`config.mk`:
```
export PLATFORM = asap7
export DESIGN_NAME = dma_addr_gen
export DESIGN_NICKNAME = d
export VERILOG_FILES = /design/src/rtl/resdmac_pkg.sv /design/src/rtl/edge_sync.sv /design/src/rtl/dma_addr_gen.sv
export SDC_FILE = /design/constraint.sdc
export NUM_CORES = 1
export LEC_CHECK = 0
export BUFFER_PORTS_ARGS = -buffer_cell BUFx4_ASAP7_75t_R
export CORE_ASPECT_RATIO = 1.4
export CORE_MARGIN = 2
export CORE_UTILIZATION = 47
export CORNER = WC
export DETAILED_ROUTE_END_ITERATION = 12
export GPL_TIMING_DRIVEN = 0
export HOLD_SLACK_MARGIN = 3.0
export PLACE_DENSITY = 0.79
export SYNTH_ARGS = -nofsm -noshare
export SYNTH_HDL_FRONTEND = slang
export SYNTH_SLANG_ARGS = --single-unit
```
`constraint.sdc`:
```
# times in ps, capacitances in fF
create_clock -name SCLK -period 540 [get_ports SCLK]
set_input_delay 27 -clock SCLK [delete_from_list [all_inputs] [get_ports SCLK]]
set_output_delay 27 -clock SCLK [all_outputs]
set_load 1 [all_outputs]
```
`src/rtl/resdmac_pkg.sv`:
```
// Shared types and constants for the RESDMAC DMA address generator.
package resdmac_pkg;

    typedef enum logic [2:0] {
        ST_IDLE     = 3'd0,
        ST_MASTER   = 3'd1,
        ST_CYCLE    = 3'd2,
        ST_TERM     = 3'd3,
        ST_TERM_ERR = 3'd4
    } dma_state_e;

    localparam logic [4:0] ACR_OFFSET = 5'h03;
    localparam logic [2:0] INC_LONG   = 3'd4;
    localparam logic [2:0] INC_WORD   = 3'd2;

    // Bytes moved by a terminated cycle; STERM means a 32-bit synchronous
    // port, so DSACK sizing is ignored when STERM is asserted.
    function automatic logic [2:0] calc_inc(input logic sterm_b,
                                            input logic siz1,
                                            input logic [1:0] dsack_b);
        if (!sterm_b)
            return siz1 ? INC_WORD : INC_LONG;
        else
            return (siz1 || (dsack_b == 2'b01)) ? INC_WORD : INC_LONG;
    endfunction

endpackage

```
`src/rtl/edge_sync.sv`:
```
// Two-flop synchroniser with rise/fall pulses on the synchronised level.
module edge_sync (
    input  logic clk,
    input  logic rst_n,
    input  logic d,
    output logic q,
    output logic rise,
    output logic fall
);

    logic meta_q, meta_d;
    logic sync_q, sync_d;
    logic dly_q,  dly_d;

    // Shift chain: meta -> sync -> delayed copy for edge detection.
    always_comb begin
        meta_d = d;
        sync_d = meta_q;
        dly_d  = sync_q;
    end

    // Idle-high strobes, so everything resets to 1.
    always_ff @(posedge clk or negedge rst_n) begin
        if (!rst_n) begin
            meta_q <= 1'b1;
            sync_q <= 1'b1;
            dly_q  <= 1'b1;
        end else begin
            meta_q <= meta_d;
            sync_q <= sync_d;
            dly_q  <= dly_d;
        end
    end

    assign q    = sync_q;
    assign rise = sync_q & ~dly_q;
    assign fall = ~sync_q & dly_q;

endmodule

```
`src/rtl/dma_addr_gen.sv`:
```
// DMA address counter (ACR): CPU load/readback, drives the address bus while
// RESDMAC is master and advances by the size of each terminated cycle.
module dma_addr_gen
    import resdmac_pkg::*;
#(
    parameter logic [4:0] ACR_OFFSET = resdmac_pkg::ACR_OFFSET,
    parameter int         ADDR_W     = 32
) (
    input  logic              SCLK,
    input  logic              _RST,
    input  logic              _CS,
    input  logic              R_W,
    input  logic              _AS,
    input  logic              _DS,
    input  logic [4:0]        ADDR,
    input  logic [ADDR_W-1:0] DATA_I,
    output logic [ADDR_W-1:0] DATA_O,
    output logic              DATA_OE,
    input  logic              _DMAEN,
    input  logic              SIZ1,
    input  logic [1:0]        _DSACK,
    input  logic              _STERM,
    input  logic              _BERR,
    output logic [ADDR_W-1:0] A_O,
    output logic              A_OE,
    output logic              ACR_A1,
    output logic              BERR_FLAG
);

    logic as_s, as_rise, as_fall;
    logic ds_s, ds_rise, ds_fall;

    edge_sync u_as_sync (.clk(SCLK), .rst_n(_RST), .d(_AS), .q(as_s), .rise(as_rise), .fall(as_fall));
    edge_sync u_ds_sync (.clk(SCLK), .rst_n(_RST), .d(_DS), .q(ds_s), .rise(ds_rise), .fall(ds_fall));

    dma_state_e        state_q, state_d;
    logic [ADDR_W-1:0] acr_q, acr_d;
    logic [2:0]        inc_q, inc_d;
    logic              berr_q, berr_d;
    logic              wr_done_q, wr_done_d;

    logic acr_sel, cpu_wr_qual;
    assign acr_sel     = ~_CS & (ADDR == ACR_OFFSET);
    assign cpu_wr_qual = acr_sel & ~R_W & _DMAEN;

    // Next-state: CPU load, bus-master sequencing and ACR advance.
    always_comb begin
        state_d   = state_q;
        acr_d     = acr_q;
        inc_d     = inc_q;
        berr_d    = berr_q;
        wr_done_d = wr_done_q;

        // wr_done limits the load to one per address strobe.
        if (cpu_wr_qual && !ds_s && !wr_done_q) begin
            acr_d     = {DATA_I[ADDR_W-1:1], 1'b0};
            berr_d    = 1'b0;
            wr_done_d = 1'b1;
        end
        if (as_rise)
            wr_done_d = 1'b0;

        if (_DMAEN) begin
            state_d = ST_IDLE;
        end else begin
            unique case (state_q)
                ST_IDLE:   state_d = ST_MASTER;
                ST_MASTER: if (as_fall) state_d = ST_CYCLE;
                ST_CYCLE: begin
                    if (!_BERR) begin
                        berr_d  = 1'b1;
                        state_d = ST_TERM_ERR;
                    end else if (!_STERM || (_DSACK != 2'b11)) begin
                        inc_d   = calc_inc(_STERM, SIZ1, _DSACK);
                        state_d = ST_TERM;
                    end
                end
                ST_TERM: if (as_rise) begin
                    acr_d   = acr_q + {{(ADDR_W-3){1'b0}}, inc_q};
                    state_d = ST_MASTER;
                end
                ST_TERM_ERR: if (as_rise) state_d = ST_MASTER;
                default:   state_d = ST_IDLE;
            endcase
        end
    end

    // State, counter and flag registers.
    always_ff @(posedge SCLK or negedge _RST) begin
        if (!_RST) begin
            state_q   <= ST_IDLE;
            acr_q     <= '0;
            inc_q     <= INC_LONG;
            berr_q    <= 1'b0;
            wr_done_q <= 1'b0;
        end else begin
            state_q   <= state_d;
            acr_q     <= acr_d;
            inc_q     <= inc_d;
            berr_q    <= berr_d;
            wr_done_q <= wr_done_d;
        end
    end

    assign DATA_OE   = acr_sel & ~_AS & R_W;
    assign DATA_O    = DATA_OE ? acr_q : '0;
    assign A_OE      = ~_DMAEN;
    assign A_O       = acr_q;
    assign ACR_A1    = acr_q[1];
    assign BERR_FLAG = berr_q;

    // Bit 0 of the data bus and some sync outputs have no use here.
    logic unused_sig;
    assign unused_sig = ^{DATA_I[0], as_s, ds_rise, ds_fall};

endmodule

```
==> impl_metrics.tcl, run 1 <==
set metrics [dict create \
    clkTransAtPathRegs_ps 40 \
    synth_warnings 1 \
    cts_tree "built" \
    coreArea_um2 88.5 \
    fin_area_um2 63.1 \
    fin_crit_sh_pct 98.3 \
    worst_slew_pin_slew_ps 129 \
    p_sw_share_pct 35.5 \
    combPwrFrac_pct 41.7 \
    ys.flop_type "DFFASRHQNx1" \
    synth_async_sr_flop_share_pct 100 \
    clk_root_buffer_cell "BUFx4" \
    maxSlewViolCount 0 \
    ant_nets 0 \
    cts_buffers 5 \
    boundaryPins 117 \
    final_common_cell "BUFx4" \
    gr-usage-m3_pct 19.8 \
    die_area_um2 185 \
    slowest_stage "DFFASRHQNx1" \
    ys_seq_area_share_pct 38.7 \
    peakVddDrop_v 0.00167 \
    finClkSkew_ps 5.19 \
    fin_hold_ws_ps 4.94 \
    syn_area_um2 43.1 \
    synth-seq-cells 44 \
    start_util_pct 48.7 \
    synth_area_leaders "DFFASRHQNx1, NOR2x1, INVx1" \
    hold_viol 0 \
    vias 4111 \
    p_leak_uw 0.836 \
    grt_first_pass_wirelength_mm 2.05 \
    n_antenna_cell 0 \
    port_buffers 115 \
    grt_usage_pct 8.68 \
    avgSynthCellArea_um2 0.127 \
    p_switching_uw 84.1 \
    ys_types 34 \
    fp.dieW_um 12.1 \
    power_density_mw_per_mm2 3750 \
    place_congestion 0.637 \
    fill_cells 499 \
    via_per_inst 6.55 \
    tns_ps 0 \
    cp.required_ps 620 \
    drt_iter0_markers 90 \
    postSynthCellCount 339 \
    critPathTopFamily "simple AND/OR/NAND/NOR gates" \
    clkLatencyLatePin_ps 84 \
    syn_to_final_growth_pct 46.5 \
    clockPowerShare_pct 19.5 \
    use_m2_pct 15.8 \
    grt-busiest-layer "M3" \
    hpwl_mm 1.05 \
    hold_path_class "input pin to flop" \
    rsz0062_at_grt "true" \
    clkSinkCount 44 \
    first_global_vias 3829 \
    drc_errors 0 \
    pwr-share-seq_pct 38.8 \
    setup_viol_count_final 0 \
    max-clock-path-buffers 2 \
    die_h_um 15.3 \
    totalWireLength_mm 1.36 \
    status "finished clean" \
    path_cells "NOR2x1 > FAx1 > OR3x2 > OR4x2 > BUFx6f > OR3x1 > OR4x1 > AO221x1" \
    internal_power_uw 152 \
    rows 41 \
    crit_buf_inv 1 \
    final_cell_mix "BUFx4, BUFx2, INVx1" \
    critPathKind "flop to flop" \
    grt_max_degree 39 \
    grtUsagem4_pct 3.35 \
    layout-drive-gt1-share_pct 43.8 \
    max_stage_delay_ps 104 \
    maxSlewHeadroom_pct 59.6 \
    crit_path_end_kind "flop" \
    wl_per_cell_um 2.16 \
    worstPathArrival_ps 610 \
    drv_cap 0 \
    drtPass1Iterations 4 \
    cp-start-kind "flop" \
    post-route-min-period_ps 531 \
    final_nets 595 \
    power_uw 237 \
    fmax_mhz 1880 \
    synth.top_cell.area_share_pct 38.7 \
    crit_fanout 6 \
    overflow 0 \
    htreeDepth 2 \
    synth_top_area_cell "DFFASRHQNx1" \
    post_dp_cell_area_um2 59.1 \
]
==> cells in the mapped netlist, types with 3 or more instances <==
library cell and number:
AOI21x1 7, NOR2x1 47, AO32x1 11, AND3x1 12, NOR3x1 3, AND4x1 6
OR2x2 10, OA222x2 3, INVx1 55, DFFASRHQNx1 44, OR4x2 4, AO21x1 22
OA211x2 11, AND2x2 9, NAND2x1 7, OR2x4 4, AO221x1 9, BUFx2 22
OR3x1 20, OR4x1 11
==> layer usage <==
layer  vias up  wire length, µm
M7           -                0
M6           0                0
M5           0               76
M4          75              147
M3         318              709
M2        2177              422
M1        1541                -
==> worst min-delay path: stages <==
cell    delay (ps)
BUFx4           33
AO32x1          30
AO21x1          27
==> per-stage QoR <==
stage / worst slack [ps] / instances / utilization (%)
after floorplan: -18.8 / 382 / -
after global placement: -56.3 / 579 / 66.8
after detailed placement: -57.6 / 579 / 66.8
after CTS: 1.70 / 620 / 70.6
after global routing: -2.60 / 628 / 71.4
final: 9.17 / 628 / 71.4
==> registers in the layout (all words and copies together) (netlist names) <==
signal	cells
u_ds_sync.meta_q	1
u_as_sync.dly_q	1
u_as_sync.q	1
A_O	32
inc_q	2
u_as_sync.meta_q	1
state_q	3
u_ds_sync.q	1
wr_done_q	1
BERR_FLAG	1
==> worst paths after layout <==
path                                    endpoint  cells past startpoint  slack, ps              from
worst min-delay path                     A_O[18]                      3          5        DATA_I[18]
min in group asynchronous       u_ds_sync.meta_q                      4         11              _RST
max in group asynchronous              BERR_FLAG                      5        435              _RST
worst min register to register       u_as_sync.q                      1         68  u_as_sync.meta_q
worst max-delay path                     A_O[25]                      8          9            A_O[1]
worst max register to register           A_O[25]                      8          9            A_O[1]
==> power groups by stage <==
stage	Clock [µW]	Sequential, µW	Combinational [µW]
after detailed placement	0	94.3	92.4
after global placement	0	94.1	91.5
final	46.2	92.0	98.7
after floorplan	0	91.6	56.7
after global routing	48.8	92.9	104
after CTS	46.6	91.9	97.0
==> final cells by class <==
type | count | area [µm²] | area share [%]
multi-input combinational | 214 | 22.0 | 34.9
clock inverter | 2 | 0.160 | 0.254
clock buffer | 6 | 0.714 | 1.13
timing repair buffer | 157 | 15.0 | 23.7
buffer | 24 | 1.85 | 2.93
sequential | 44 | 16.7 | 26.4
inverter | 55 | 2.42 | 3.83
tie | 44 | 1.92 | 3.05
tap | 82 | 2.39 | 3.79
==> cells by family (layout without fill, tap and decap cells) <==
kind of cell / after synthesis / count (layout) / synth area share, %
and+or+nand+nor: 137 / 137 / 29.7
adders and majority gates: 1 / 1 / 0.473
DFF: 44 / 44 / 38.7
AOI/OAI and AO/OA: 75 / 75 / 20.6
buffers and inverters: 80 / 244 / 10.1
other: 1 / 44 / 0.101
xor gates and xnor gates: 1 / 1 / 0.372
==> repair_timing <==
action / CTS / global route
setup buffers: 6 / 4
hold buffers: 28 / 4
cloned: 0 / 0
hold endpoints to repair: 64 / 4
endpoints found under the setup margin: 20 / 10
pin swaps: 6 / 11
Power figures use the tool's default switching activity.
==> inputs of run 2 (changes only) <==
--- a/config.mk
+++ b/config.mk
@@ -14,6 +14,7 @@
 export GPL_TIMING_DRIVEN = 0
 export HOLD_SLACK_MARGIN = 3.0
 export PLACE_DENSITY = 0.79
+export SETUP_SLACK_MARGIN = 10.0
 export SYNTH_ARGS = -nofsm -noshare
 export SYNTH_HDL_FRONTEND = slang
 export SYNTH_SLANG_ARGS = --single-unit
==> impl_metrics.tcl, run 2 (synthesized netlist as in run 1, its figures left out) <==
set metrics [dict create \
    power_density_mw_per_mm2 3770 \
    p_leak_uw 0.832 \
    htreeDepth 2 \
    violations "negative setup slack" \
    first_global_vias 3937 \
    fin_cells 626 \
    slowest_stage "DFFASRHQNx1" \
    cp-start-kind "flop" \
    grt_max_degree 39 \
    final_nets 593 \
    peakVddDrop_v 0.00179 \
    clkTransAtPathRegs_ps 39 \
    grt_first_pass_wirelength_mm 2.09 \
    worstPathArrival_ps 618 \
    hpwl_mm 1.06 \
    via_per_inst 6.64 \
    port_buffers 115 \
    boundaryPins 117 \
    finClkSkew_ps 6.21 \
    clkLatencyLatePin_ps 84 \
    setup_viol_count_final 1 \
    clk_root_buffer_cell "BUFx4" \
    critPathTopFamily "simple AND/OR/NAND/NOR gates" \
    critPathKind "flop to flop" \
    syn_to_final_growth_pct 46.0 \
    vias 4156 \
    fp.dieW_um 12.1 \
    ant_nets 0 \
    hold_viol 0 \
    fmax_mhz 1850 \
    fin_crit_sh_pct 100 \
    final_common_cell "BUFx4" \
    reg2reg_slack_ps -0.5 \
    layout-drive-gt1-share_pct 43.8 \
    die_area_um2 185 \
    pre_cts_slack_ps -56.5 \
    finalWorstSetupSlack_ps -0.458 \
    rsz0062_at_grt "true" \
    cts_tree "built" \
    crit_path_end_kind "flop" \
    overflow 0 \
    drv_cap 0 \
    crit_buf_inv 2 \
    worst_slew_pin_slew_ps 129 \
    totalWireLength_mm 1.36 \
    clkSinkCount 44 \
    drt_iter0_markers 140 \
    start_util_pct 48.7 \
    status "finished with violations" \
    rows 41 \
    largest_reg_flops 32 \
    maxSlewViolCount 0 \
    max_stage_delay_ps 107 \
    maxSlewHeadroom_pct 59.7 \
    hold_path_class "input pin to flop" \
    path_cells "INVx2 > FAx1 > OR3x2 > OR4x2 > BUFx3 > OR3x1 > OR4x1 > AO221x1" \
    wl_per_cell_um 2.18 \
    die_h_um 15.3 \
    crit_fanout 7 \
    drtPass1Iterations 4 \
    cp.required_ps 618 \
    coreArea_um2 88.5 \
    n_antenna_cell 0 \
    power_uw 237 \
    post-route-min-period_ps 540 \
    cts_buffers 5 \
    grt_usage_pct 8.78 \
    max-clock-path-buffers 2 \
    dpl.cell_count 579 \
    drc_errors 0 \
    place_congestion 0.628 \
    final_cell_mix "BUFx4, BUFx2, INVx1" \
]
-- run 2: changes by cell type in the layout (fill, tap and decap cells not counted), sizes merged --
cell,delta
BUF,-1
INV,-1
-- run 2: per-stage QoR --
step / TNS (ps) / utilization [%] / instance area, µm² / hold slack [ps]
final: -0.458 / 71.1 / 62.9 / 6.74
after global routing: -24.2 / 71.1 / 62.9 / 3.43
after CTS: 0 / 70.7 / 62.6 / 3.32
after detailed placement: -631 / 66.8 / 59.1 / 45.9
after global placement: -597 / 66.8 / 59.1 / 45.7
after floorplan: -57.5 / - / 45.0 / -15.8
-- run 2: worst min-delay path: cells and delay by family --
family / cells / cell delay, ps
AOI/OAI and AO/OA: 2 / 57
buffers and inverters: 1 / 34
-- run 2: routing by layer --
metal	GRT usage [%]	vias up	share of wire [%]	wire length (µm)
M2	16.2	2197	30	412
M5	3.28	0	5.9	80
M1	-	1537	-	-
M7	0	-	0	0
M3	19.7	354	52	711
M4	3.31	68	12	160
M6	0	0	0	0
-- run 2: cell type report --
type	count	area, µm²
Inverter	55	2.43
Clock buffer	7	0.787
Multi-Input combinational cell	214	22.0
Fill cell	509	25.5
Timing Repair Buffer	155	14.7
Tie cell	44	1.92
Tap cell	82	2.39
Clock inverter	1	0.0729
Buffer	24	1.87
Sequential cell	44	16.7
-- run 2: what timing repair did --
action	4_1_cts	5_1_grt
hold buffers	29	1
endpoints found under the hold margin	65	1
setup endpoints to repair	20	14
setup buffers	7	3
pin swaps	8	10
-- run 2: power by group --
part / internal (µW) / switching (µW) / total, µW
combinational: 55.6 / 42.7 / 99.0
sequential: 76.2 / 15.8 / 92.1
clock: 21.2 / 25.0 / 46.2
total: 153 / 83.5 / 237
-- run 2: path summary, 6_finish.rpt --
kind | depth (start not counted) | end | start
max | 8 | A_O[25] | A_O[2]
min | 3 | A_O[5] | DATA_I[5]
max reg2reg | 8 | A_O[25] | A_O[2]
min reg2reg | 1 | u_ds_sync.q | u_ds_sync.meta_q
max in group asynchronous | 5 | A_O[2] | _RST
min in group asynchronous | 4 | u_ds_sync.q | _RST
==> inputs of run 3 (changes only) <==
==> constraint.sdc (replaced) <==
# times in ps, capacitances in fF
create_clock -name SCLK -period 540 [get_ports SCLK]
set_input_delay 81 -clock SCLK [delete_from_list [all_inputs] [get_ports SCLK]]
set_output_delay 81 -clock SCLK [all_outputs]
set_load 1 [all_outputs]
==> impl_metrics.tcl, run 3 (synthesized netlist as in run 1, its figures left out) <==
set metrics [dict create \
    crit_fanout 7 \
    r2r_cells 8 \
    reg2reg_to "A_O[25]" \
    fin_area_um2 61.0 \
    rows 41 \
    p_sw_share_pct 35.3 \
    clkTransAtPathRegs_ps 39 \
    layout-drive-gt1-share_pct 40.7 \
    drc_errors 0 \
    wl_per_cell_um 2.22 \
    die_h_um 15.3 \
    grt_usage_pct 8.53 \
    drt_iter0_markers 129 \
    fp.dieW_um 12.1 \
    via_per_inst 6.79 \
    start_util_pct 48.7 \
    post-route-min-period_ps 539 \
    cp.required_ps 618 \
    final_cell_mix "BUFx4, INVx1, NOR2x1" \
    totalWireLength_mm 1.33 \
    setup_viol_count_final 0 \
    cp-start-kind "flop" \
    syn_to_final_growth_pct 41.6 \
    vias 4061 \
    p_switching_uw 82.6 \
    grt_max_degree 45 \
    coreArea_um2 88.5 \
    first_global_vias 3811 \
    path_cells "INVx2 > FAx1 > OR3x2 > OR4x2 > BUFx3 > OR3x1 > OR4x1 > AO221x1" \
    multi_input_area_um2 22.0 \
    htreeDepth 2 \
    clk_root_buffer_cell "BUFx4" \
    p_leak_uw 0.812 \
    fin_crit_sh_pct 99.8 \
    min-delay-start "_DMAEN" \
    finClkSkew_ps 5.60 \
    die_area_um2 185 \
    grt-busiest-layer "M3" \
    ant_nets 0 \
    internal_power_uw 151 \
    max_stage_delay_ps 107 \
    port_buffers 115 \
    tns_ps 0 \
    final_common_cell "BUFx4" \
    pre_cts_slack_ps -56.5 \
    power_uw 234 \
    holdPathStages 2 \
    hpwl_mm 1.06 \
    wirelength_m2_um 403 \
    hold_path_class "input pin to flop" \
    critPathKind "flop to flop" \
    post_dp_cell_area_um2 59.1 \
    n_antenna_cell 0 \
    max-clock-path-buffers 2 \
    crit_buf_inv 2 \
    slowest_stage "DFFASRHQNx1" \
    drtPass1Iterations 4 \
    clockPowerShare_pct 19.7 \
    boundaryPins 117 \
    wl_m3_um 688 \
    ff_latch_area_um2 16.7 \
    place_congestion 0.628 \
    fmax_mhz 1860 \
    grtUsagem4_pct 3.29 \
    crit_path_end_kind "flop" \
    use_m2_pct 15.9 \
    combPwrFrac_pct 40.9 \
    pwr-share-seq_pct 39.4 \
    cts_tree "built" \
    critPathTopFamily "simple AND/OR/NAND/NOR gates" \
    worst_slew_pin_slew_ps 169 \
    final_nets 565 \
    clkLatencyLatePin_ps 83 \
    largest_reg_flops 32 \
    rsz0062_at_grt "true" \
    overflow 0 \
    worstPathArrival_ps 617 \
    r2r_start "A_O[2]" \
    drv_cap 0 \
    maxSlewHeadroom_pct 47.1 \
    hold_viol 0 \
    min_to "state_q[1]" \
    fill_cells 518 \
    clkSinkCount 44 \
    cts_buffers 5 \
    reg2reg_slack_ps 1 \
    peakVddDrop_v 0.00178 \
    m4_length_um 157 \
    status "finished clean" \
    maxSlewViolCount 0 \
    finish.utilization_pct 69.0 \
    grt_first_pass_wirelength_mm 2.02 \
    finalWorstSetupSlack_ps 1.20 \
    gr-usage-m3_pct 18.9 \
    power_density_mw_per_mm2 3840 \
]
[run 3: changes by cell type in the layout (fill, tap and decap cells not counted)]
cell	delta
BUFx4f	+2
BUFx2	-33
BUFx3	+3
[run 3: timing repair]
| item | CTS | global route |
|---|---|---|
| resized for setup | 12 | 5 |
| hold buffers | 1 | 1 |
| hold endpoints to repair | 1 | 1 |
| pin swaps | 8 | 10 |
| setup buffers | 7 | 3 |
| endpoints found under the setup margin | 50 | 44 |
[run 3: power by group through the flow]
| stage | sequential, µW | clock [µW] | combinational (µW) |
|---|---|---|---|
| finish | 92.3 | 46.1 | 95.9 |
| global route | 93.4 | 49.1 | 101 |
| CTS | 91.9 | 46.4 | 94.1 |
| detailed placement | 94.4 | 0 | 92.3 |
| global placement | 94.2 | 0 | 91.4 |
| floorplan | 91.6 | 0 | 56.7 |
[run 3: how the worst max path moves through the flow]
stage / to / cells past startpoint / start / slack, ps
floorplan: A_O[30] / 8 / inc_q[1] / -19
global placement: A_O[21] / 8 / inc_q[1] / -56
detailed placement: A_O[21] / 8 / inc_q[1] / -57
CTS: A_O[25] / 8 / A_O[1] / 2
global route: A_O[25] / 8 / inc_q[1] / -11
finish: A_O[25] / 8 / A_O[2] / 1
[run 3: metrics by stage]
step           hold WS [ps]  std cells
6_report               18.6        598
4_1_cts                4.01        594
3_3_place_gp           68.5        579
2_1_floorplan          38.2        382
5_1_grt                15.4        598
3_5_place_dp           69.9        579
[run 3: worst reg2reg max path, stage delays in order, from the launching register on]
cell and delay, ps:
DFFASRHQNx1 107, INVx2 29, FAx1 34, OR3x2 63, OR4x2 90, BUFx3 42, OR3x1 64, OR4x1 62
AO221x1 44
[run 3: layout make-up]
cell class | count | area share, %
Buffer | 24 | 3.37
Clock buffer | 7 | 1.29
Clock inverter | 1 | 0.119
Inverter | 55 | 3.99
Multi-Input combinational cell | 214 | 36.1
Sequential cell | 44 | 27.3
Tap cell | 82 | 3.92
Tie cell | 44 | 3.15
Timing Repair Buffer | 127 | 20.7
[run 3: routing by layer]
layer / part of all wire, % / vias to the layer above
M7: 0 / -
M6: 0 / 0
M5: 6.0 / 0
M4: 12 / 74
M3: 52 / 351
M2: 30 / 2155
M1: - / 1481
